This design was run with modified .lib files in place of the original ASAP7 PDK's. Gate delays, capacitances and power were changed (see the excerpt below), so these are not the results of the original ASAP7. The PDK's .lef, .gds and wire RC files are unchanged.

--- src/rtl/reset_seq.sv ---
`default_nettype none
// ============================================================================
//  Module   : reset_seq
//  Brief    : Single-clock reset sequencer. Holds all downstream domains in
//             reset for a power-on delay, then releases NUM_DOMAINS active-low
//             resets one at a time in index order with a fixed stagger.
//             Re-runs the sequence on a filtered push-button, a software
//             pulse, or an optional periodic auto-reset.
//  Revision : 1.0 - initial release
// ============================================================================
module reset_seq #(
    parameter int NUM_DOMAINS    = 4,
    parameter int POR_CYCLES     = 700000,
    parameter int STAGGER_CYCLES = 1000,
    parameter int HOLD_CYCLES    = 100,
    parameter int FILTER_CYCLES  = 100,
    parameter int AUTO_PERIOD    = 0,
    parameter int CNT_W          = 32
) (
    input  logic                   clk_100,
    input  logic                   rst_n,
    input  logic                   ext_rst_n,
    input  logic                   soft_rst,
    output logic [NUM_DOMAINS-1:0] rst_out_n,
    output logic                   seq_done,
    output logic [1:0]             state,
    output logic [7:0]             trig_cnt
);

    // ------------------------------------------------------------------------
    // Constants
    // ------------------------------------------------------------------------
    localparam logic [1:0] c_ST_POR  = 2'd0;
    localparam logic [1:0] c_ST_HOLD = 2'd1;
    localparam logic [1:0] c_ST_REL  = 2'd2;
    localparam logic [1:0] c_ST_RUN  = 2'd3;

    localparam int c_IDX_W = (NUM_DOMAINS > 1) ? $clog2(NUM_DOMAINS) : 1;

    localparam logic [CNT_W-1:0]   c_CNT_ONE    = CNT_W'(1);
    localparam logic [CNT_W-1:0]   c_POR_LAST   = CNT_W'(POR_CYCLES - 1);
    localparam logic [CNT_W-1:0]   c_STAG_LAST  = CNT_W'(STAGGER_CYCLES - 1);
    localparam logic [CNT_W-1:0]   c_HOLD_LAST  = CNT_W'(HOLD_CYCLES - 1);
    localparam logic [CNT_W-1:0]   c_FLT_MAX    = CNT_W'(FILTER_CYCLES);
    localparam logic [CNT_W-1:0]   c_FLT_PRE    = CNT_W'(FILTER_CYCLES - 1);
    localparam logic [c_IDX_W-1:0] c_IDX_ONE    = c_IDX_W'(1);
    localparam logic [c_IDX_W-1:0] c_IDX_LAST   = c_IDX_W'(NUM_DOMAINS - 1);
    localparam logic [7:0]         c_TRIG_SAT   = 8'hFF;

    // ------------------------------------------------------------------------
    // Registers
    // ------------------------------------------------------------------------
    logic [1:0]             r_state;
    logic [CNT_W-1:0]       r_cnt;
    logic [c_IDX_W-1:0]     r_idx;
    logic [NUM_DOMAINS-1:0] r_rst_out;
    logic                   r_seq_done;
    logic [7:0]             r_trig_cnt;

    // Push-button synchroniser and debounce filter
    logic                   r_ext_meta;
    logic                   r_ext_sync;
    logic [CNT_W-1:0]       r_flt_cnt;
    logic                   r_flt_fire;

    // ------------------------------------------------------------------------
    // Combinational signals
    // ------------------------------------------------------------------------
    logic                   w_flt_active;
    logic                   w_auto_hit;
    logic                   w_trig;
    logic                   w_release;
    logic [1:0]             w_state_nxt;
    logic [CNT_W-1:0]       w_cnt_nxt;
    logic [c_IDX_W-1:0]     w_idx_nxt;
    logic [NUM_DOMAINS-1:0] w_rel_mask;
    logic [NUM_DOMAINS-1:0] w_rst_out_nxt;
    logic                   w_seq_done_nxt;
    logic [7:0]             w_trig_cnt_nxt;

    // ------------------------------------------------------------------------
    // Button path: 2-flop synchroniser, then a consecutive-low counter that
    // saturates at FILTER_CYCLES. r_flt_fire pulses for exactly one cycle on
    // the edge the counter reaches saturation, so a held button yields a
    // single trigger until the synchronised input goes high again.
    // ------------------------------------------------------------------------
    // Synchronise ext_rst_n and debounce it into a one-shot trigger pulse
    always_ff @(posedge clk_100) begin
        if (!rst_n) begin
            r_ext_meta <= 1'b1;
            r_ext_sync <= 1'b1;
            r_flt_cnt  <= '0;
            r_flt_fire <= 1'b0;
        end else begin
            r_ext_meta <= ext_rst_n;
            r_ext_sync <= r_ext_meta;
            if (r_ext_sync) begin
                r_flt_cnt  <= '0;
                r_flt_fire <= 1'b0;
            end else if (r_flt_cnt != c_FLT_MAX) begin
                r_flt_cnt  <= r_flt_cnt + c_CNT_ONE;
                r_flt_fire <= (r_flt_cnt == c_FLT_PRE);
            end else begin
                r_flt_fire <= 1'b0;
            end
        end
    end

    // Level view of the filter: high for as long as the button is held
    assign w_flt_active = (r_flt_cnt == c_FLT_MAX);

    // ------------------------------------------------------------------------
    // Optional periodic self-trigger, counting cycles spent in RUN
    // ------------------------------------------------------------------------
    generate
        if (AUTO_PERIOD > 0) begin : g_auto
            localparam logic [CNT_W-1:0] c_AUTO_LAST = CNT_W'(AUTO_PERIOD - 1);

            logic [CNT_W-1:0] r_auto_cnt;

            // Count RUN cycles; any trigger or leaving RUN restarts the period
            always_ff @(posedge clk_100) begin
                if (!rst_n || w_trig || (r_state != c_ST_RUN)) begin
                    r_auto_cnt <= '0;
                end else begin
                    r_auto_cnt <= r_auto_cnt + c_CNT_ONE;
                end
            end

            assign w_auto_hit = (r_state == c_ST_RUN) && (r_auto_cnt == c_AUTO_LAST);
        end else begin : g_no_auto
            assign w_auto_hit = 1'b0;
        end
    endgenerate

    // Simultaneous sources merge into a single trigger; POR ignores them all
    assign w_trig = (soft_rst | r_flt_fire | w_auto_hit) && (r_state != c_ST_POR);

    // ------------------------------------------------------------------------
    // FSM state register together with all registered outputs
    // ------------------------------------------------------------------------
    // Commit next-state, counters and output registers
    always_ff @(posedge clk_100) begin
        if (!rst_n) begin
            r_state    <= c_ST_POR;
            r_cnt      <= '0;
            r_idx      <= '0;
            r_rst_out  <= '0;
            r_seq_done <= 1'b0;
            r_trig_cnt <= 8'd0;
        end else begin
            r_state    <= w_state_nxt;
            r_cnt      <= w_cnt_nxt;
            r_idx      <= w_idx_nxt;
            r_rst_out  <= w_rst_out_nxt;
            r_seq_done <= w_seq_done_nxt;
            r_trig_cnt <= w_trig_cnt_nxt;
        end
    end

    // ------------------------------------------------------------------------
    // Next-state logic. A trigger overrides everything outside POR and forces
    // HOLD with fresh counters, which also covers abort-during-release and
    // restart-during-hold. In HOLD the counter freezes while the button is
    // held, so a stuck button keeps every domain in reset.
    // ------------------------------------------------------------------------
    // Compute next state, phase counter and domain index
    always_comb begin
        w_state_nxt = r_state;
        w_cnt_nxt   = r_cnt;
        w_idx_nxt   = r_idx;
        w_release   = 1'b0;

        if (w_trig) begin
            w_state_nxt = c_ST_HOLD;
            w_cnt_nxt   = '0;
            w_idx_nxt   = '0;
        end else begin
            case (r_state)
                c_ST_POR: begin
                    if (r_cnt == c_POR_LAST) begin
                        w_state_nxt = c_ST_REL;
                        w_cnt_nxt   = '0;
                        w_idx_nxt   = '0;
                    end else begin
                        w_cnt_nxt   = r_cnt + c_CNT_ONE;
                    end
                end

                c_ST_HOLD: begin
                    if (!w_flt_active) begin
                        if (r_cnt == c_HOLD_LAST) begin
                            w_state_nxt = c_ST_REL;
                            w_cnt_nxt   = '0;
                            w_idx_nxt   = '0;
                        end else begin
                            w_cnt_nxt   = r_cnt + c_CNT_ONE;
                        end
                    end
                end

                c_ST_REL: begin
                    if (r_cnt == c_STAG_LAST) begin
                        w_cnt_nxt = '0;
                        w_release = 1'b1;
                        if (r_idx == c_IDX_LAST) begin
                            w_state_nxt = c_ST_RUN;
                            w_idx_nxt   = '0;
                        end else begin
                            w_idx_nxt   = r_idx + c_IDX_ONE;
                        end
                    end else begin
                        w_cnt_nxt = r_cnt + c_CNT_ONE;
                    end
                end

                c_ST_RUN: begin
                    w_cnt_nxt = '0;
                end

                default: begin
                    w_state_nxt = c_ST_POR;
                    w_cnt_nxt   = '0;
                    w_idx_nxt   = '0;
                end
            endcase
        end
    end

    // One-hot mask of the domain selected for release at this stagger point
    always_comb begin
        w_rel_mask = '0;
        for (int k = 0; k < NUM_DOMAINS; k++) begin
            w_rel_mask[k] = (r_idx == c_IDX_W'(k));
        end
    end

    // ------------------------------------------------------------------------
    // Output logic: next values of the registered outputs
    // ------------------------------------------------------------------------
    // Re-assert all domains on a trigger, otherwise release one per stagger
    always_comb begin
        w_rst_out_nxt  = r_rst_out;
        w_seq_done_nxt = r_seq_done;
        w_trig_cnt_nxt = r_trig_cnt;

        if (w_trig) begin
            w_rst_out_nxt  = '0;
            w_seq_done_nxt = 1'b0;
            if (r_trig_cnt != c_TRIG_SAT) begin
                w_trig_cnt_nxt = r_trig_cnt + 8'd1;
            end
        end else if (w_release) begin
            w_rst_out_nxt = r_rst_out | w_rel_mask;
            if (w_state_nxt == c_ST_RUN) begin
                w_seq_done_nxt = 1'b1;
            end
        end
    end

    assign rst_out_n = r_rst_out;
    assign seq_done  = r_seq_done;
    assign state     = r_state;
    assign trig_cnt  = r_trig_cnt;

endmodule
`default_nettype wire

--- config.mk ---
export PLATFORM = asap7
export DESIGN_NAME = reset_seq
export DESIGN_NICKNAME = d
export VERILOG_FILES = /design/src/rtl/reset_seq.sv
export SDC_FILE = /design/constraint.sdc
export NUM_CORES = 1
export LEC_CHECK = 0
export BC_NLDM_LIB_FILES = /design/modified/asap7sc7p5t_AO_RVT_FF_nldm_211120.lib /design/modified/asap7sc7p5t_INVBUF_RVT_FF_nldm_220122.lib /design/modified/asap7sc7p5t_OA_RVT_FF_nldm_211120.lib /design/modified/asap7sc7p5t_SIMPLE_RVT_FF_nldm_211120.lib /design/modified/asap7sc7p5t_SEQ_RVT_FF_nldm_220123.lib
export BUFFER_PORTS_ARGS = -buffer_cell BUFx2_ASAP7_75t_R
export CAP_MARGIN = 30
export CORE_MARGIN = 1.5
export CORE_UTILIZATION = 53
export CORNER = BC
export CTS_CLUSTER_DIAMETER = 10
export DETAILED_ROUTE_END_ITERATION = 7
export GPL_ROUTABILITY_DRIVEN = 0
export GPL_TIMING_DRIVEN = 0
export PLACE_DENSITY = 0.76
export SYNTH_ARGS = -nofsm -noshare
export SYNTH_HDL_FRONTEND = slang
export SYNTH_SLANG_ARGS = --single-unit
--- constraint.sdc ---
# times in ps, capacitances in fF
create_clock -name clk_100 -period 770 [get_ports clk_100]
set_input_delay 154 -clock clk_100 [delete_from_list [all_inputs] [get_ports clk_100]]
set_output_delay 154 -clock clk_100 [all_outputs]
set_load 0.5 [all_outputs]
--- asap7_excerpts/config.mk ---
# Excerpt of asap7/config.mk
# A value set with ?= is a default, which the design's own settings replace.
export DONT_USE_CELLS          = *x1p*_ASAP7* *xp*_ASAP7*
export DONT_USE_CELLS          += SDF* ICG*
export MIN_ROUTING_LAYER       ?= M2
export MIN_CLK_ROUTING_LAYER   ?= M4
export MAX_ROUTING_LAYER       ?= M7
--- asap7_excerpts/tech.lef ---
# Excerpt of asap7/lef/asap7_tech_1x_201209.lef
LAYER M1
  TYPE ROUTING ;
  DIRECTION VERTICAL ;
  PITCH 0.036 ;
  WIDTH 0.018 ;
END M1
LAYER M2
  TYPE ROUTING ;
  DIRECTION HORIZONTAL ;
  WIDTH 0.018 ;
  PITCH 0.045 0.036 ;
END M2
LAYER M3
  TYPE ROUTING ;
  DIRECTION VERTICAL ;
  PITCH 0.036 ;
  WIDTH 0.018 ;
END M3
LAYER M4
  TYPE ROUTING ;
  DIRECTION HORIZONTAL ;
  PITCH 0.048 ;
  WIDTH 0.024 ;
END M4
LAYER M5
  TYPE ROUTING ;
  DIRECTION VERTICAL ;
  PITCH 0.048 ;
  WIDTH 0.024 ;
END M5
LAYER M6
  TYPE ROUTING ;
  DIRECTION HORIZONTAL ;
  PITCH 0.064 ;
  WIDTH 0.032 ;
END M6
LAYER M7
  TYPE ROUTING ;
  DIRECTION VERTICAL ;
  PITCH 0.064 ;
  WIDTH 0.032 ;
  TYPE ROUTING ;
  DIRECTION VERTICAL ;
END M7
# Excerpt of asap7/lef/asap7sc7p5t_28_R_1x_220121a.lef
SITE asap7sc7p5t
  CLASS CORE ;
  SIZE 0.054 BY 0.270 ;
END asap7sc7p5t
--- asap7_excerpts/setRC.tcl ---
# Excerpt of asap7/setRC.tcl
# kohm/um and fF/um, for estimates until the routed wires are extracted.
set_layer_rc -layer M2 -resistance 4.62311E-02 -capacitance 1.84542E-01
set_layer_rc -layer M3 -resistance 3.63251E-02 -capacitance 1.53955E-01
set_layer_rc -layer M4 -resistance 2.03083E-02 -capacitance 1.89434E-01
set_layer_rc -layer M5 -resistance 1.93005E-02 -capacitance 1.71593E-01
set_layer_rc -layer M6 -resistance 1.18619E-02 -capacitance 1.76146E-01
set_layer_rc -layer M7 -resistance 1.25311E-02 -capacitance 1.47030E-01
set_wire_rc -signal -resistance 3.23151E-02 -capacitance 1.73323E-01
set_wire_rc -clock -resistance 5.13971E-02 -capacitance 1.44549E-01
--- asap7_excerpts/modified/cells.lib ---
/* Modified .lib (not the original ASAP7 values) */
/* An excerpt, not the whole library; the values are the modified ones that the flow read. Cells:
   for some kinds of gate, the type with the most total area after synthesis of run 1. It also
   covers part of the worst setup path after layout of run 1. Some of that path's arcs have their
   delay table, with only the index points near the path's slews and loads. Where several tables fit
   an arc's edges, the slowest sets its delay; tables that set no delay on this path are left out.
   The other tables are samples, cut to their first index points. Units and nominal conditions, the
   same in each file, are given once. Other cells, attributes and tables are omitted. */
/* /design/modified/asap7sc7p5t_AO_RVT_FF_nldm_211120.lib (modified) */
library (asap7sc7p5t_AO_RVT_FF_nldm_211120) {
  delay_model : table_lookup;
  capacitive_load_unit (1,ff);
  leakage_power_unit : "1pW";
  time_unit : "1ps";
  voltage_unit : "1V";
  input_threshold_pct_fall : 50;
  input_threshold_pct_rise : 50;
  nom_voltage : 0.77;
  output_threshold_pct_fall : 50;
  output_threshold_pct_rise : 50;
  slew_lower_threshold_pct_fall : 10;
  slew_lower_threshold_pct_rise : 10;
  slew_upper_threshold_pct_fall : 90;
  slew_upper_threshold_pct_rise : 90;
  lu_table_template (delay_template_7x7_x1) {
    variable_1 : input_net_transition;
    variable_2 : total_output_net_capacitance;
  }
  cell (AOI21x1_ASAP7_75t_R) {
    area : 0.11664;
    leakage_power () {
      value : 61.4024;
    }
    pin (Y) {
      direction : output;
      function : "(!A1 * !B) + (!A2 * !B)";
      timing () {
        related_pin : "A1";
        timing_sense : negative_unate;
        timing_type : combinational;
        cell_rise (delay_template_7x7_x1) {
          index_1 ("5, 10, 20");
          index_2 ("0.36, 0.72");
          values ( \
            "9.90711, 11.6273", \
            "11.4679, 13.3801", \
            "13.6032, 15.8051" \
          );
        }
      }
    }
    pin (A1) {
      direction : input;
      capacitance : 1.2026;
    }
    pin (A2) {
      direction : input;
      capacitance : 1.05708;
    }
    pin (B) {
      direction : input;
      capacitance : 1.20437;
    }
  }
}
/* /design/modified/asap7sc7p5t_INVBUF_RVT_FF_nldm_220122.lib (modified) */
library (asap7sc7p5t_INVBUF_RVT_FF_nldm_211120) {
  lu_table_template (delay_template_7x7_x1) {
    variable_1 : input_net_transition;
    variable_2 : total_output_net_capacitance;
  }
  cell (BUFx2_ASAP7_75t_R) {
    area : 0.0729;
    leakage_power () {
      value : 126.989;
    }
    pin (Y) {
      direction : output;
      function : "A";
    }
    pin (A) {
      direction : input;
      capacitance : 0.473174;
    }
  }
  cell (BUFx6f_ASAP7_75t_R) {
    area : 0.1458;
    pin (Y) {
      direction : output;
      function : "A";
      timing () {
        related_pin : "A";
        timing_sense : positive_unate;
        timing_type : combinational;
        cell_fall (delay_template_7x7_x1) {
          index_1 ("5, 10, 20");
          index_2 ("2.88, 5.76, 11.52");
          values ( \
            "17.3765, 19.8066, 23.8902", \
            "19.914, 22.3263, 26.4401", \
            "24.4965, 26.9462, 30.9846" \
          );
        }
      }
    }
    pin (A) {
      direction : input;
      capacitance : 1.09319;
    }
  }
  cell (INVx1_ASAP7_75t_R) {
    area : 0.04374;
    leakage_power () {
      value : 42.4011;
    }
    pin (Y) {
      direction : output;
      function : "!A";
      timing () {
        related_pin : "A";
        timing_sense : negative_unate;
        timing_type : combinational;
        cell_rise (delay_template_7x7_x1) {
          index_1 ("5, 10, 20");
          index_2 ("0.72, 1.44, 2.88");
          values ( \
            "7.87653, 10.8715, 16.7361", \
            "10.118, 13.4218, 19.2599", \
            "13.2901, 17.6785, 24.5937" \
          );
        }
      }
    }
    pin (A) {
      direction : input;
      capacitance : 0.622182;
    }
  }
}
/* /design/modified/asap7sc7p5t_OA_RVT_FF_nldm_211120.lib (modified) */
library (asap7sc7p5t_OA_RVT_FF_nldm_211120) {
  lu_table_template (delay_template_7x7_x1) {
    variable_1 : input_net_transition;
    variable_2 : total_output_net_capacitance;
  }
  power_lut_template (power_template_7x7_x1) {
    variable_1 : input_transition_time;
    variable_2 : total_output_net_capacitance;
  }
  cell (OA211x2_ASAP7_75t_R) {
    area : 0.11664;
    pin (Y) {
      direction : output;
      function : "(A1 * B * C) + (A2 * B * C)";
      timing () {
        related_pin : "B";
        timing_sense : positive_unate;
        timing_type : combinational;
        when : "(A1 * !A2 * C)";
        cell_rise (delay_template_7x7_x1) {
          index_1 ("5, 10, 20");
          index_2 ("1.44, 2.88");
          values ( \
            "32.9757, 37.7174", \
            "34.6578, 39.3979", \
            "38.1807, 42.9216" \
          );
        }
      }
    }
    pin (A1) {
      direction : input;
      capacitance : 0.422109;
    }
    pin (A2) {
      direction : input;
      capacitance : 0.444927;
    }
    pin (B) {
      direction : input;
      capacitance : 0.340873;
    }
    pin (C) {
      direction : input;
      capacitance : 0.348864;
    }
  }
  cell (OAI21x1_ASAP7_75t_R) {
    area : 0.11664;
    leakage_power () {
      value : 104.395;
    }
    pin (Y) {
      direction : output;
      function : "(!A1 * !A2) + (!B)";
      internal_power () {
        related_pin : "B";
        when : "(!A1 * A2)";
        rise_power (power_template_7x7_x1) {
          index_1 ("5, 10");
          index_2 ("0.72, 1.44, 2.88");
          values ( \
            "0.219682, 0.22393, 0.229838", \
            "0.214593, 0.217156, 0.222572" \
          );
        }
      }
    }
    pin (A1) {
      direction : input;
      capacitance : 0.966584;
    }
    pin (A2) {
      direction : input;
      capacitance : 0.841558;
    }
    pin (B) {
      direction : input;
      capacitance : 1.07553;
    }
  }
}
/* /design/modified/asap7sc7p5t_SIMPLE_RVT_FF_nldm_211120.lib (modified) */
library (asap7sc7p5t_SIMPLE_RVT_FF_nldm_250407) {
  lu_table_template (delay_template_7x7) {
    variable_1 : input_net_transition;
    variable_2 : total_output_net_capacitance;
  }
  power_lut_template (power_template_7x7) {
    variable_1 : input_transition_time;
    variable_2 : total_output_net_capacitance;
  }
  cell (AND4x1_ASAP7_75t_R) {
    area : 0.10206;
    cell_leakage_power : 53.5471;
    leakage_power () {
      value : 53.5471;
    }
    pin (Y) {
      direction : output;
      function : "(A * B * C * D)";
      timing () {
        related_pin : "A";
        timing_sense : positive_unate;
        timing_type : combinational;
        cell_rise (delay_template_7x7) {
          index_1 ("5, 10");
          index_2 ("0.72, 1.44, 2.88");
          values ( \
            "20.7474, 23.8924, 29.1717", \
            "22.0092, 25.1527, 30.4188" \
          );
        }
      }
      internal_power () {
        related_pin : "D";
        rise_power (power_template_7x7) {
          index_1 ("5, 10");
          index_2 ("0.72, 1.44, 2.88");
          values ( \
            "0.301044, 0.306747, 0.316156", \
            "0.293307, 0.298901, 0.30793" \
          );
        }
      }
    }
    pin (A) {
      direction : input;
      capacitance : 0.572103;
    }
    pin (B) {
      direction : input;
      capacitance : 0.534057;
    }
    pin (C) {
      direction : input;
      capacitance : 0.532537;
    }
    pin (D) {
      direction : input;
      capacitance : 0.548149;
    }
  }
  cell (NAND2x1_ASAP7_75t_R) {
    area : 0.08748;
    cell_leakage_power : 92.739;
    leakage_power () {
      value : 92.739;
    }
    pin (Y) {
      direction : output;
      function : "(!A) + (!B)";
      timing () {
        related_pin : "B";
        timing_sense : negative_unate;
        timing_type : combinational;
        cell_rise (delay_template_7x7) {
          index_1 ("5, 10, 20");
          index_2 ("0.72, 1.44, 2.88");
          values ( \
            "5.91813, 7.89649, 11.6633", \
            "7.41368, 9.42057, 13.1957", \
            "9.54389, 12.198, 16.4016" \
          );
        }
      }
    }
    pin (A) {
      direction : input;
      capacitance : 1.0574;
    }
    pin (B) {
      direction : input;
      capacitance : 1.05894;
    }
  }
  cell (NOR2x1_ASAP7_75t_R) {
    area : 0.08748;
    cell_leakage_power : 40.3682;
    leakage_power () {
      value : 40.3682;
    }
    pin (Y) {
      direction : output;
      function : "(!A * !B)";
      timing () {
        related_pin : "A";
        timing_sense : negative_unate;
        timing_type : combinational;
        cell_rise (delay_template_7x7) {
          index_1 ("5, 10, 20");
          index_2 ("0.72, 1.44");
          values ( \
            "11.189, 14.3042", \
            "13.1988, 16.4134", \
            "15.7881, 19.6208" \
          );
        }
      }
    }
    pin (A) {
      direction : input;
      capacitance : 1.00228;
    }
    pin (B) {
      direction : input;
      capacitance : 1.01585;
    }
  }
  cell (OR2x2_ASAP7_75t_R) {
    area : 0.08748;
    cell_leakage_power : 103.595;
    leakage_power () {
      value : 103.595;
    }
    pin (Y) {
      direction : output;
      function : "(A) + (B)";
    }
    pin (A) {
      direction : input;
      capacitance : 0.574119;
    }
    pin (B) {
      direction : input;
      capacitance : 0.572042;
    }
  }
  cell (OR5x1_ASAP7_75t_R) {
    area : 0.11664;
    pin (Y) {
      direction : output;
      function : "(A) + (B) + (C) + (D) + (E)";
      timing () {
        related_pin : "A";
        timing_sense : positive_unate;
        timing_type : combinational;
        cell_fall (delay_template_7x7) {
          index_1 ("10, 20, 40");
          index_2 ("2.88, 5.76");
          values ( \
            "46.1061, 57.5879", \
            "49.4784, 60.9548", \
            "56.3261, 67.7959" \
          );
        }
      }
    }
    pin (A) {
      direction : input;
      capacitance : 0.56734;
    }
    pin (B) {
      direction : input;
      capacitance : 0.522478;
    }
    pin (C) {
      direction : input;
      capacitance : 0.520474;
    }
    pin (D) {
      direction : input;
      capacitance : 0.52088;
    }
    pin (E) {
      direction : input;
      capacitance : 0.561649;
    }
  }
  cell (XOR2x2_ASAP7_75t_R) {
    area : 0.16038;
    cell_leakage_power : 173.492;
    leakage_power () {
      value : 173.492;
    }
    pin (Y) {
      direction : output;
      function : "(A * !B) + (!A * B)";
      timing () {
        related_pin : "A";
        timing_sense : non_unate;
        timing_type : combinational;
        cell_rise (delay_template_7x7) {
          index_1 ("5, 10");
          index_2 ("1.44, 2.88");
          values ( \
            "22.2974, 24.7928", \
            "23.7137, 26.2132" \
          );
        }
      }
    }
    pin (A) {
      direction : input;
      capacitance : 0.955993;
    }
    pin (B) {
      direction : input;
      capacitance : 1.03847;
    }
  }
}
/* /design/modified/asap7sc7p5t_SEQ_RVT_FF_nldm_220123.lib (modified) */
library (asap7sc7p5t_SEQ_RVT_FF_nldm_220123) {
  lu_table_template (delay_template_7x7) {
    variable_1 : input_net_transition;
    variable_2 : total_output_net_capacitance;
  }
  power_lut_template (passive_power_template_7x1) {
    variable_1 : input_transition_time;
  }
  cell (DFFHQNx1_ASAP7_75t_R) {
    area : 0.2916;
    leakage_power () {
      value : 204.949;
    }
    pin (QN) {
      direction : output;
      function : "IQN";
      timing () {
        related_pin : "CLK";
        timing_sense : non_unate;
        timing_type : rising_edge;
        cell_fall (delay_template_7x7) {
          index_1 ("20, 40, 80");
          index_2 ("0.72, 1.44, 2.88");
          values ( \
            "33.9087, 37.2308, 42.5986", \
            "37.5657, 40.8775, 46.2441", \
            "42.3745, 45.6892, 51.0528" \
          );
        }
      }
    }
    pin (CLK) {
      direction : input;
      capacitance : 0.433268;
      internal_power () {
        when : "(!D * !QN)";
        fall_power (passive_power_template_7x1) {
          index_1 ("5, 10, 20");
          values ( \
            "0.437963, 0.434428, 0.431281" \
          );
        }
      }
    }
    pin (D) {
      direction : input;
      capacitance : 0.51572;
    }
    ff (IQN,IQNN) {
      clocked_on : "CLK";
      next_state : "!D";
    }
  }
}
The following results are with the modified .lib, not the original.
After elaboration in Yosys (flattened, before gate mapping)
Cells that the tools add are included.
{"block": "op_classes", "addsub": 4, "n_mul": 0, "n_div": 0, "order_cmp": 0, "eq_ne": 18, "n_shift": 0, "mux": 21, "bitwise_logic": 4, "n_reduce_logical": 11}
{"cell": "32-bit two-way mux", "count": 4}
{"cell": "32-bit one-hot mux with 4 select lines", "count": 1}
{"cell": "32-bit by 7-bit equality test with 1-bit output (second input constant)", "count": 3}
{"cell": "32-bit by 1-bit adder with 32-bit output (second input constant)", "count": 2}
{"cell": "32-bit by 10-bit equality test with 1-bit output (second input constant)", "count": 1}
{"cell": "32-bit by 20-bit equality test with 1-bit output (second input constant)", "count": 1}
{"cell": "32-bit by 7-bit inequality test with 1-bit output (second input constant)", "count": 1}
{"cell": "2-bit two-way mux", "count": 11}
{"cell": "2-bit one-hot mux with 3 select lines", "count": 2}
{"cell": "2-bit equality test (second input constant)", "count": 5}
{"cell": "8-bit by 1-bit adder with 8-bit output (second input constant)", "count": 1}
{"cell": "2-bit inequality test (second input constant)", "count": 4}
{"cell": "8-bit inequality test (second input constant)", "count": 1}
{"cell": "5-bit AND reduction", "count": 1}
{"cell": "2-bit by 1-bit equality test with 1-bit output (second input constant)", "count": 2}
{"cell": "2-bit logical NOT", "count": 2}
{"cell": "4-bit bitwise OR", "count": 1}
{"cell": "2-bit AND reduction", "count": 2}
{"cell": "2-bit OR reduction", "count": 2}
{"cell": "1-bit two-way mux", "count": 3}
{"cell": "3-bit nonzero test", "count": 1}
{"cell": "3-bit OR reduction", "count": 1}
{"cell": "2-bit by 1-bit adder with 2-bit output (second input constant)", "count": 1}
{"cell": "1-bit NOT", "count": 2}
{"cell": "other kinds (3)", "count": 3}
{"block": "word_totals", "ff_bits": 84, "latch_bits": 0, "ram_bits": 0, "mem_bits_ro": 0, "input_bits": 4, "output_inout_bits": 15, "word_cells": 68, "mem_count": 0}

Logic depth before layout (Yosys ltp)
Gate-level depths: netlist of run 1.
{"block": "depth", "depth_word": 7, "ltp_mapped": 9, "ltp_nobuf": 6}

Worst setup path after synthesis of run 1
OpenSTA, ideal clock, no wires.
{"block": "synth_timing", "path_kind": "input to register", "from": "in soft_rst", "to": "reg r_trig_cnt[4] (netlist: trig_cnt[4])", "arrival_ps": 354.2, "slack_ps": 404.6, "stages": 6, "path_buffers": 0, "cell_sequence": "INVx1 > AO22x1 > AO21x1 > OR3x1 > OR3x1 > AOI21x1"}
{"block": "synth_via", "elab_chain_cells": 3}
{"element": "start: declaration", "line": "23", "source": "input logic soft_rst,"}
{"element": "1-bit bitwise OR", "line": "137", "source": "assign w_trig = (soft_rst | r_flt_fire | w_auto_hit) && (r_state != c_ST_POR);"}
{"element": "1-bit logical AND", "line": "137"}
{"element": "2-bit AND reduction (no source line)"}
{"element": "end signal: assignment", "line": "157", "source": "r_trig_cnt <= w_trig_cnt_nxt;"}
{"element": "end: declaration", "line": "58", "source": "logic [7:0] r_trig_cnt;"}
Every way passes these cells.
A chain may end at the register's enable or synchronous reset.

Worst setup path after layout of run 1
{"block": "layout_timing", "from": "reg r_flt_cnt[0]", "to": "reg r_flt_cnt[27]"}
{"block": "layout_via", "elab_chain_cells": 1, "word_cells_on_any_way": 2}
{"element": "start: declaration", "line": "63", "source": "logic [CNT_W-1:0] r_flt_cnt;"}
{"element": "start signal: assignment", "line": "101", "source": "r_flt_cnt <= r_flt_cnt + c_CNT_ONE;"}
{"element": "32-bit by 1-bit adder with 32-bit output / 32-bit by 7-bit inequality test with 1-bit output (equally long branches)", "line": "101, 100"}
Parallel ways exist; a longest one is shown, timed or not.

The excerpt's cells in the synthesized netlist of run 1
{"cell": "DFFHQNx1", "count": 84, "area_um2": 24.494}
{"cell": "AND4x1", "count": 52, "area_um2": 5.307}
{"cell": "OAI21x1", "count": 33, "area_um2": 3.849}
{"cell": "OR2x2", "count": 39, "area_um2": 3.412}
{"cell": "NAND2x1", "count": 30, "area_um2": 2.624}
{"cell": "BUFx2", "count": 29, "area_um2": 2.114}
{"cell": "INVx1", "count": 37, "area_um2": 1.618}
{"cell": "XOR2x2", "count": 8, "area_um2": 1.283}
{"cell": "NOR2x1", "count": 12, "area_um2": 1.050}
{"cell": "OR5x1", "count": 9, "area_um2": 1.050}
{"cell": "BUFx6f", "count": 6, "area_um2": 0.875}
{"cell": "AOI21x1", "count": 7, "area_um2": 0.816}
{"cell": "OA211x2", "count": 4, "area_um2": 0.467}
{"cell": "types not in the excerpt (18)", "count": 151, "area_um2": 15.265}
{"cell": "total", "count": 501, "area_um2": 64.225}

Cell delays on the worst setup path of the routed design of run 1
Extracted parasitics: loads include the wires, and delays are computed at the effective capacitance, not at the whole load.
{"block": "layout_launch", "path_kind": "register to register", "launch_clk_at_ps": 72.1}
{"cell": "DFFHQNx1", "pins": "CLK->QN", "edge_in_out": "rise->fall", "input_wire_delay_ps": 0.0, "input_transition_ps": 26.5, "load_fF": 1.18, "arc_delay_ps": 37.2}
{"cell": "BUFx6f", "pins": "A->Y", "edge_in_out": "fall->fall", "input_wire_delay_ps": 0.1, "input_transition_ps": 14.6, "load_fF": 5.02, "arc_delay_ps": 23.6}
{"cell": "OR5x1", "pins": "A->Y", "edge_in_out": "fall->fall", "input_wire_delay_ps": 0.5, "input_transition_ps": 12.1, "load_fF": 4.19, "arc_delay_ps": 51.7}
{"cell": "OR5x2", "pins": "D->Y", "edge_in_out": "fall->fall", "input_wire_delay_ps": 0.6, "input_transition_ps": 41.4, "load_fF": 5.64, "arc_delay_ps": 71.1}
{"cell": "OR3x1", "pins": "B->Y", "edge_in_out": "fall->fall", "input_wire_delay_ps": 1.0, "input_transition_ps": 35.3, "load_fF": 1.17, "arc_delay_ps": 36.2}
{"cell": "BUFx6f", "pins": "A->Y", "edge_in_out": "fall->fall", "input_wire_delay_ps": 0.1, "input_transition_ps": 15.3, "load_fF": 7.47, "arc_delay_ps": 25.4}
{"cell": "OR3x1", "pins": "C->Y", "edge_in_out": "fall->fall", "input_wire_delay_ps": 1.3, "input_transition_ps": 16.2, "load_fF": 1.20, "arc_delay_ps": 31.5}
{"cell": "NAND2x1", "pins": "B->Y", "edge_in_out": "fall->rise", "input_wire_delay_ps": 0.1, "input_transition_ps": 15.3, "load_fF": 0.55, "arc_delay_ps": 8.0}
{"cell": "OA211x2", "pins": "B->Y", "edge_in_out": "rise->rise", "input_wire_delay_ps": 0.1, "input_transition_ps": 12.3, "load_fF": 1.23, "arc_delay_ps": 34.7}
{"cell": "BUFx6f", "pins": "A->Y", "edge_in_out": "rise->rise", "input_wire_delay_ps": 0.1, "input_transition_ps": 16.0, "load_fF": 0.55, "arc_delay_ps": 19.2}
{"block": "layout_path_end", "arrival_ps": 414.6, "required_time_ps": 835.9, "slack_ps": 421.3}

The following results are with the modified .lib, not the original.
==> out/results.ini, run 1 <==
[cells_and_area]
area.sequential_um2 = 24.5
multiInputGateArea_um2 = 35.1
area_growth_synth_to_finish_pct = 7.81
number_of_antenna_repair_diodes = 0
finalNonFillerCells = 614
finish.net_count = 534
design_area_um2 = 69.2
number_of_inserted_filler_cells_in_the_final_layout = 635
share_of_post_route_cells_with_drive_strength_above_1_pct = 28.5

[critical_path]
timing_worst_setup_path_type = reg -> reg
critical_path_peak_fanout = 9
origin_of_the_critical_flop_to_flop_path = r_flt_cnt[0]
critical_path.max_stage_delay_ps = 71
worst_ep_arrival_time_ps = 415
crit_path_cell_trace = BUFx6f -> OR5x1 -> OR5x2 -> OR3x1 -> BUFx6f -> OR3x1 -> NAND2x1 -> OA211x2 -> BUFx6f
timing.critical_path.from_type = register
critical_path.startpoint = r_flt_cnt[0]
worst_setup_path_end_kind = register
cpMostUsedCell = BUFx6f
timing.critical_path.slowest_stage_cell = OR5x2
cp_data_required_time_ps = 836

[die]
core-area_um2 = 118
die-height_um = 14.0
placement_rows = 40
pin_count = 19
initial_core_utilization_pct = 54.2
die_x_um = 14.0
die_area_um2 = 196

[timing]
setup_viol_count_final = 0
final.setup_skew_ps = 4.26
finalMaxSlewViolations = 0
tightest_slew_ps = 62.6
final_hold_viol_count = 0
final.hold.worst_slack_ps = 29.4
fin_crit_sh_pct = 45.3
fmax_ghz = 2.87
final_period_minus_worst_setup_slack_ps = 349
setup-tns-final_ps = 0
relSlewSlack_pct = 80.4
rsz0062_at_grt = no

[yosys]
synth_area_leaders = DFFHQNx1 38%, AND4x1 8.3%, OAI21x1 6.0%, OR2x2 5.3%, OR3x1 5.2%
yosysUniqueCellTypes = 31
ys.warnings.count = 1
synthesis.area_um2 = 64.2
synth.largest_area_cell = DFFHQNx1
synth_most_common_cell = DFFHQNx1
synthCells = 501
yosys_register_bits = 84
dominantRegCellSynth = DFFHQNx1
postSynthNetCount = 505
yosysSeqAreaShare_pct = 38.1
synth.top_cell.area_share_pct = 38.1
ys_async_sr_fraction_pct = 0
post_synth.cell_area_avg_um2 = 0.128
synthTopCellsByCount = 84 x DFFHQNx1, 52 x AND4x1, 39 x OR2x2, 38 x OR3x1

[routing]
route.detailed.wl_per_inst_um = 1.84
first_pass_iters = 4
avgViaCountPerCell = 7.44
antenna_left = 0
wl_m2_um = 479
via_count = 4571
wl_m3_um = 545
remaining_drc_errors = 0
first_iter_violations = 117
route.final.wire_length_um = 1130
m4RoutedLength_um = 86

[clock_tree]
clk_pin_slew_worst_paths_ps = 27
tritoncts = built
post_cts_resize_count = 0
clk-insertion-delay-late_ps = 73
postCtsHoldBufs = 0
cts.sink_count = 84
tritoncts.num_buffers = 9
cts_setup_buffers = 0
root_buffer = BUFx4
clockBufferDepth = 2
htreeDepth = 3

[min_path]
min-delay-start = r_ext_meta
worst_min_delay_path_category = reg -> reg

[placement]
place_hpwl_um = 823
io_buffers = 18
placed_area_um2 = 67.9
dp.cells = 599

[global_routing]
maximum_number_of_pins_on_one_net_before_global_route_repair = 15
grt_overflow_total = 0
grt_pass1_vias = 4243
grt.total_usage_pct = 7.28
global_route_wire_length_before_repair_um = 1920

[flow_run]
cap_violations = 0

[run_status]
result_of_the_run = complete, no violations

[pwr]
p_leak_nw = 53.7
ir_worst_vdd_mv = 1.88
report.power.total_w = 0.000205
power_density_nw_per_um2 = 2960

==> metrics by stage <==
| step | setup WS, ps | utilization [%] |
|---|---|---|
| 5_1_grt | 410 | 58.5 |
| 4_1_cts | 422 | 58.5 |
| 3_5_place_dp | 371 | 57.3 |
| 2_1_floorplan | 405 | - |
| 3_3_place_gp | 372 | 57.3 |
| 6_report | 421 | 58.5 |
==> logic make-up (layout without fill, tap and decap cells) <==
| kind of cell | Yosys count | in the layout | synth area share [%] |
|---|---|---|---|
| AOI/OAI and AO/OA | 66 | 66 | 12.5 |
| buffers and inverters | 72 | 105 | 7.17 |
| DFF | 84 | 84 | 38.1 |
| and+or+nand+nor | 268 | 268 | 39.4 |
| xor gates and xnor gates | 11 | 11 | 2.75 |
==> registers in the layout (all words and copies together), names as in the netlist <==
signal      count
r_cnt          32
r_flt_cnt      32
trig_cnt        8
rst_out_n       4
r_idx           2
state           2
r_ext_meta      1
r_ext_sync      1
r_flt_fire      1
seq_done        1
==> report_power, final <==
group	internal, W	switching [W]
Clock	0.0000238	0.0000527
Combinational	0.00000892	0.0000161
Sequential	0.000101	0.00000271
Total	0.000133	0.0000715
==> per-layer routing <==
metal / GRT usage (%) / part of all wire, % / up-vias
M1: - / - / 1850
M2: 17.8 / 42 / 2451
M3: 13.8 / 48 / 243
M4: 2.07 / 7.6 / 27
M5: 1.90 / 1.8 / 0
M6: 0 / 0 / 0
M7: 0 / 0 / -
==> placed cells by master, fill, tap and decap left out, drive strengths merged <==
cell	count
OR3	39
OA211	4
INV	43
XOR2	8
AND3	37
AOI211	1
OR5	10
AND2	18
AND5	12
OA21	5
AO211	1
AND4	52
NOR2	12
AO21	9
OAI21	33
AOI21	7
BUF	62
DFFHQN	84
OAI22	1
NAND2	30
OA31	1
OR2	39
AO22	1
NOR3	1
NAND3	2
OR4	16
XNOR2	3
AO31	3
==> worst max-delay path: cells and delay by family, from the launching register on <==
family	cells	cell delay [ps]
compound gates	1	35
buf+inv	3	68
flops	1	37
simple gates	5	199
==> final timing paths <==
path | cells after the start | slack (ps) | to
hold reg to reg | 1 | 29 | r_ext_sync
hold / removal | 1 | 29 | r_ext_sync
setup reg to reg | 9 | 421 | r_flt_cnt[27]
setup / recovery | 9 | 421 | r_flt_cnt[27]
==> final cells by class <==
cell class	count	share of cell area, %
clock buffer	9	1.33
sequential	84	35.4
clock inverter	6	0.653
inverter	37	2.34
buffer	35	4.32
timing repair buffer	18	1.90
multi-input combinational	345	50.7
tap	80	3.37
Power figures use the tool's default switching activity.
==> run 2: changes to the inputs <==
==> constraint.sdc (replaced) <==
# times in ps, capacitances in fF
create_clock -name clk_100 -period 340 [get_ports clk_100]
set_input_delay 68 -clock clk_100 [delete_from_list [all_inputs] [get_ports clk_100]]
set_output_delay 68 -clock clk_100 [all_outputs]
set_load 0.5 [all_outputs]
The following results are with the modified .lib, not the original.
==> run 2 against run 1 <==
  * Via count grew 0.42%
  * Critical path depth is the same
  * Die area is the same
  * Worst setup slack lost 420 ps
  * Sequential share of layout area shrank 0.28 points
  * Maximum frequency grew 3.6%
  * Cell area grew 0.91%
  * Sequential cell count is the same
  * Clock skew grew 0.27 ps
  * Critical endpoint is now r_cnt[29]
==> out/results.ini, run 2 (synthesis results as in run 1) <==
[global_routing]
grt_overflow_total = 0  ; unchanged
global_route_wire_length_before_repair_um = 1930  ; +0.26%
grt.total_usage_pct = 7.30  ; +0.018 points
maximum_number_of_pins_on_one_net_before_global_route_repair = 20  ; +5
grt_pass1_vias = 4258  ; +0.35%

[critical_path]
cp_data_required_time_ps = 413  ; -423 ps
critical_path.max_stage_delay_ps = 51  ; -20 ps
timing.critical_path.slowest_stage_cell = OR5x1
timing.critical_path.from_type = register
timing_worst_setup_path_type = reg -> reg
worst_setup_path_end_kind = register
crit_path_cell_trace = OR5x1 -> OR3x1 -> BUFx6f -> OR2x2 -> BUFx6f -> OR3x2 -> OA31x2 -> OA211x2 -> BUFx6f
cpMostUsedCell = BUFx6f
worst_ep_arrival_time_ps = 409  ; -5 ps
critical_path_peak_fanout = 9  ; unchanged

[die]
placement_rows = 40  ; unchanged
die_area_um2 = 196  ; unchanged
die-height_um = 14.0  ; unchanged
die_x_um = 14.0  ; unchanged
core-area_um2 = 118  ; unchanged
pin_count = 19  ; unchanged
initial_core_utilization_pct = 54.2  ; unchanged

[placement]
io_buffers = 18  ; unchanged
place_hpwl_um = 823  ; unchanged
pre_cts_ws_ps = -7.07  ; -378 ps

[timing]
final.setup_skew_ps = 4.53  ; +0.267 ps
fmax_ghz = 2.97  ; +3.6%
relSlewSlack_pct = 77.6  ; -2.8 points
finalMaxSlewViolations = 0  ; unchanged
fin_crit_sh_pct = 99.0  ; +54 points
final.hold.worst_slack_ps = 12.2  ; -17.2 ps
tightest_slew_ps = 71.6  ; +9.05 ps
fin_ws_ps = 3.56  ; -418 ps
final_period_minus_worst_setup_slack_ps = 336  ; -12.3 ps
setup_viol_count_final = 0  ; unchanged
final_hold_viol_count = 0  ; unchanged

[flow_run]
cap_violations = 0  ; unchanged

[clock_tree]
root_buffer = BUFx4
postCtsHoldBufs = 0  ; unchanged
clockBufferDepth = 2  ; unchanged
cts.sink_count = 84  ; unchanged
clk_pin_slew_worst_paths_ps = 27  ; about the same
tritoncts = built
clk-insertion-delay-late_ps = 73  ; about the same
htreeDepth = 3  ; unchanged
tritoncts.num_buffers = 9  ; unchanged

[cells_and_area]
number_of_antenna_repair_diodes = 0  ; unchanged
layout.cells.most_common_list = 82 x DFFHQNx1, 52 x AND4x1, 46 x BUFx2, 39 x OR2x2, 38 x OR3x1
finish.net_count = 540  ; +1.1%
share_of_post_route_cells_with_drive_strength_above_1_pct = 29.6  ; +1.2 points
area_growth_synth_to_finish_pct = 8.79
layout_commonest_cell = DFFHQNx1

[routing]
first_iter_violations = 142  ; +21%
remaining_drc_errors = 0  ; unchanged
route.final.wire_length_um = 1140  ; +0.53%
first_pass_iters = 4  ; unchanged
avgViaCountPerCell = 7.40  ; -0.56%
route.detailed.wl_per_inst_um = 1.84  ; -0.44%
via_count = 4590  ; +0.42%
antenna_left = 0  ; unchanged

[min_path]
worst_min_delay_path_category = in -> reg

[pwr]
p_leak_nw = 55.5  ; +3.4%
report.power.total_w = 0.000464  ; +130%
power_density_nw_per_um2 = 6640  ; +120%
ir_worst_vdd_mv = 4.13  ; +120%

[run_status]
result_of_the_run = complete, no violations

==> run 2: cell count changes in the layout (fill, tap and decap cells not counted) <==
cell      before  now
BUFx3          0    6
DFFHQNx1      84   82
DFFHQNx2       0    2
BUFx2         47   46
BUFx6f         6    7
==> run 2: final timing paths <==
kind / depth (start not counted) / slack (ps) / from / endpoint
setup / recovery: 9 / 4 / r_cnt[3] / r_cnt[29]
hold / removal: 3 / 12 / ext_rst_n / r_ext_meta
setup reg to reg: 9 / 4 / r_cnt[3] / r_cnt[29]
hold reg to reg: 1 / 29 / r_ext_meta / r_ext_sync
==> run 2: critical path: cells and delay by family (launching register included) <==
| family | cells | cell delay [ps] |
|---|---|---|
| buffers and inverters | 3 | 70 |
| AO/OA/AOI/OAI | 2 | 70 |
| flip-flops | 1 | 44 |
| AND/OR/NAND/NOR | 4 | 150 |
==> run 2: area by class of cell <==
cell class	count	area, um2
clock buffers	9	0.919
plain buffers	34	2.92
inverters	37	1.62
repair buffers	25	1.98
multi-input cells	345	35.1
fillers	633	48.5
well taps	80	2.33
flip-flops and latches	84	24.5
clock inverters	6	0.452
==> run 2: timing repair <==
action                                  in CTS  in global routing
endpoints found under the setup margin      13                  5
resized for setup                            0                  2
pin swaps                                    1                  5
setup buffers                                3                  4
==> run 2: power breakdown <==
part	leakage, nW	switching (W)	internal [W]	total, W
registers	18.9	0.00000612	0.000228	0.000234
logic	35.2	0.0000365	0.0000196	0.0000561
clock network	1.40	0.000119	0.0000538	0.000173
==> run 2: routing by layer <==
metal  track usage (%)  vias to the layer above  wire [um]
M3                13.9                      207        547
M2                17.7                     2491        486
M5                1.90                        0         20
M7                   0                        -          0
M1                   -                     1862          -
M6                   0                        0          0
M4                2.07                       30         83
==> run 2: per-stage QoR <==
step / setup TNS, ps / cells / instance area (um2) / util [%]
global placement: -18.7 / 599 / 67.9 / 57.3
finish: 0 / 620 / 69.9 / 59.0
detailed placement: -50.0 / 599 / 67.9 / 57.3
CTS: 0 / 616 / 69.4 / 58.6
floorplan: 0 / 501 / 64.2 / -
global route: -1.33 / 620 / 69.9 / 59.0
==> run 3: changes to the inputs <==
--- a/config.mk
+++ b/config.mk
@@ -9,13 +9,13 @@
 export BUFFER_PORTS_ARGS = -buffer_cell BUFx2_ASAP7_75t_R
 export CAP_MARGIN = 30
 export CORE_MARGIN = 1.5
-export CORE_UTILIZATION = 53
+export CORE_UTILIZATION = 60
 export CORNER = BC
 export CTS_CLUSTER_DIAMETER = 10
 export DETAILED_ROUTE_END_ITERATION = 7
 export GPL_ROUTABILITY_DRIVEN = 0
 export GPL_TIMING_DRIVEN = 0
-export PLACE_DENSITY = 0.76
+export PLACE_DENSITY = 0.84
 export SYNTH_ARGS = -nofsm -noshare
 export SYNTH_HDL_FRONTEND = slang
 export SYNTH_SLANG_ARGS = --single-unit
The following results are with the modified .lib, not the original.
==> run 3 against run 2 <==
  * Clock power grew 9%
  * Hold slack gained 1.0 ps
  * Global-route usage grew 0.64 points
  * Cell area is essentially flat
  * Sequential cell count is the same
  * Maximum frequency grew 0.42%
  * Cell count shrank 0.97%
  * Critical path depth is the same
  * Sequential share of layout area is essentially flat
  * Combinational power grew 4.3%
  * Largest power group unchanged
==> out/results.ini, run 3 (synthesis results as in run 1) <==
[critical_path]
critical_path.max_stage_delay_ps = 50  ; about the same
reg2reg_setup_slack_ps = 5  ; about the same
critical_path_peak_fanout = 9  ; unchanged
cp_data_required_time_ps = 416  ; +3 ps
timing.reg2reg.worst_path_depth = 9  ; unchanged
timing.critical_path.from_type = register
origin_of_the_critical_flop_to_flop_path = r_cnt[3]
worst_ep_arrival_time_ps = 411  ; about the same
timing_worst_setup_path_type = reg -> reg
timing.critical_path.slowest_stage_cell = OR5x1
crit_path_cell_trace = OR5x1 -> OR3x1 -> BUFx6f -> OR2x2 -> BUFx6f -> OR3x2 -> OA31x2 -> OA211x2 -> BUFx6f
cpMostUsedCell = BUFx6f
worst_setup_path_end_kind = register
crit_reg_reg_endpoint = r_cnt[29]

[global_routing]
global_route_wire_length_before_repair_um = 1910  ; -0.73%
maximum_number_of_pins_on_one_net_before_global_route_repair = 15  ; -25%
grt_pass1_vias = 4268  ; +0.23%
grt_overflow_total = 0  ; unchanged
grt.total_usage_pct = 7.93  ; +0.64 points

[routing]
remaining_drc_errors = 0  ; unchanged
first_pass_iters = 4  ; unchanged
first_iter_violations = 117  ; -18%
antenna_left = 0  ; unchanged
via_count = 4578  ; -0.26%
route.final.wire_length_um = 1120  ; -1.3%
avgViaCountPerCell = 7.46  ; +0.71%
route.detailed.wl_per_inst_um = 1.83  ; -0.35%

[cells_and_area]
finalNonFillerCells = 614  ; -0.97%
area_growth_synth_to_finish_pct = 8.81  ; about the same
share_of_post_route_cells_with_drive_strength_above_1_pct = 30.0  ; +0.37 points
design_area_um2 = 69.9  ; about the same
layout_commonest_cell = DFFHQNx1
layout.cells.most_common_list = 81 x DFFHQNx1, 55 x BUFx2, 52 x AND4x1, 39 x OR2x2, 38 x OR3x1
number_of_antenna_repair_diodes = 0  ; unchanged
finish.net_count = 539  ; -0.19%
utilization_pct = 67.8  ; +8.8 points

[pwr]
sw_frac_of_total_pct = 33.4  ; -1.5 points
power_density_nw_per_um2 = 6900  ; +3.9%
comb_power_share_pct = 12.1  ; about the same
p_leak_nw = 55.7  ; +0.35%
power_frac_clock_pct = 39.1  ; +1.7 points
ir_worst_vdd_mv = 6.35  ; +54%
seq_power_share_pct = 48.7  ; -1.8 points
report.power.total_w = 0.000482  ; +4.0%
switchingPower_w = 0.000161  ; -0.53%
internal_power_w = 0.000321  ; +6.4%

[clock_tree]
clockBufferDepth = 2  ; unchanged
root_buffer = BUFx2
cts.sink_count = 84  ; unchanged
tritoncts.num_buffers = 9  ; unchanged
tritoncts = built
clk-insertion-delay-late_ps = 75  ; +2 ps
htreeDepth = 3  ; unchanged
clk_pin_slew_worst_paths_ps = 40  ; +13 ps
postCtsHoldBufs = 0  ; unchanged

[min_path]
worst_min_delay_path_category = in -> reg
min-delay-start = ext_rst_n
timing.hold.worst_endpoint = r_ext_meta
hold_depth = 3  ; unchanged

[run_status]
result_of_the_run = complete, no violations

[timing]
relSlewSlack_pct = 79.9  ; +2.3 points
fmax_ghz = 2.98  ; +0.42%
final_period_minus_worst_setup_slack_ps = 335  ; -1.40 ps
tightest_slew_ps = 64.2  ; -7.39 ps
finalMaxSlewViolations = 0  ; unchanged
rsz0062_at_grt = no
final.setup_skew_ps = 9.16  ; +4.63 ps
fin_crit_sh_pct = 98.5  ; -0.41 points
setup_viol_count_final = 0  ; unchanged
final_hold_viol_count = 0  ; unchanged

[placement]
placed_area_um2 = 67.7  ; -0.26%
place_hpwl_um = 826  ; +0.36%
dp.cells = 593  ; -1.0%
io_buffers = 18  ; unchanged

[die]
die-height_um = 13.3  ; -4.7%
die_x_um = 13.3  ; -4.7%
initial_core_utilization_pct = 62.3  ; +8.1 points
die_area_um2 = 178  ; -9.2%
placement_rows = 37  ; -7.5%
pin_count = 19  ; unchanged
core-area_um2 = 103  ; -13%

[flow_run]
cap_violations = 0  ; unchanged

[run 3: changes by cell type in the layout (fill, tap and decap cells not counted), sizes merged]
cell and delta:
BUF +2, INV -2
[run 3: layer usage]
metal	vias up	global-route usage (%)	routed length, um
M1	1861	-	-
M2	2433	18.0	433
M3	257	16.1	572
M4	27	2.55	95
M5	0	1.78	21
M6	0	0	0
M7	-	0	0
[run 3: worst max-delay path by stage]
stage	cells past startpoint	from	slack (ps)	to
after floorplan	9	r_flt_cnt[0]	7	r_flt_cnt[27]
after global placement	9	r_flt_cnt[0]	-5	r_flt_cnt[27]
after global routing	9	r_flt_cnt[0]	0.3	r_flt_cnt[27]
final	9	r_cnt[3]	5	r_cnt[29]
after CTS	9	r_cnt[3]	0.6	r_cnt[29]
after detailed placement	9	r_flt_cnt[0]	-4	r_flt_cnt[27]
[run 3: layout make-up]
| cell class | count | area, um2 |
|---|---|---|
| buffer | 35 | 3.08 |
| clock buffer | 12 | 1.28 |
| inverter | 37 | 1.62 |
| multi-input combinational | 345 | 35.1 |
| clock inverter | 4 | 0.321 |
| sequential | 84 | 24.5 |
| fill | 522 | 33.2 |
| timing repair buffer | 23 | 1.75 |
| tap | 74 | 2.16 |
[run 3: power by group through the flow]
stage	combinational (W)	clock [W]	sequential [W]
finish	0.0000585	0.000189	0.000235
floorplan	0.0000468	0	0.000242
CTS	0.0000570	0.000190	0.000235
global placement	0.0000554	0	0.000243
global route	0.0000615	0.000201	0.000235
detailed placement	0.0000560	0	0.000243
[run 3: what timing repair did]
item / 4_1_cts / 5_1_grt
setup buffers: 3 / 2
setup endpoints to repair: 13 / 11
pin swaps: 2 / 1
gates resized for setup: 2 / 5
[run 3: critical path: cells and delay by family (launching register included)]
family,cells,cell delay [ps]
flops,1,46
simple gates,4,149
compound gates,2,70
buf+inv,3,70
[run 3: metrics by stage]
stage / hold WS, ps / worst slack, ps / TNS [ps]
floorplan: 27.9 / 6.52 / 0
global placement: 28.3 / -4.58 / -5.34
detailed placement: 28.6 / -4.37 / -23.7
CTS: 9.70 / 0.580 / 0
global route: 4.21 / 0.338 / 0
finish: 13.3 / 4.96 / 0
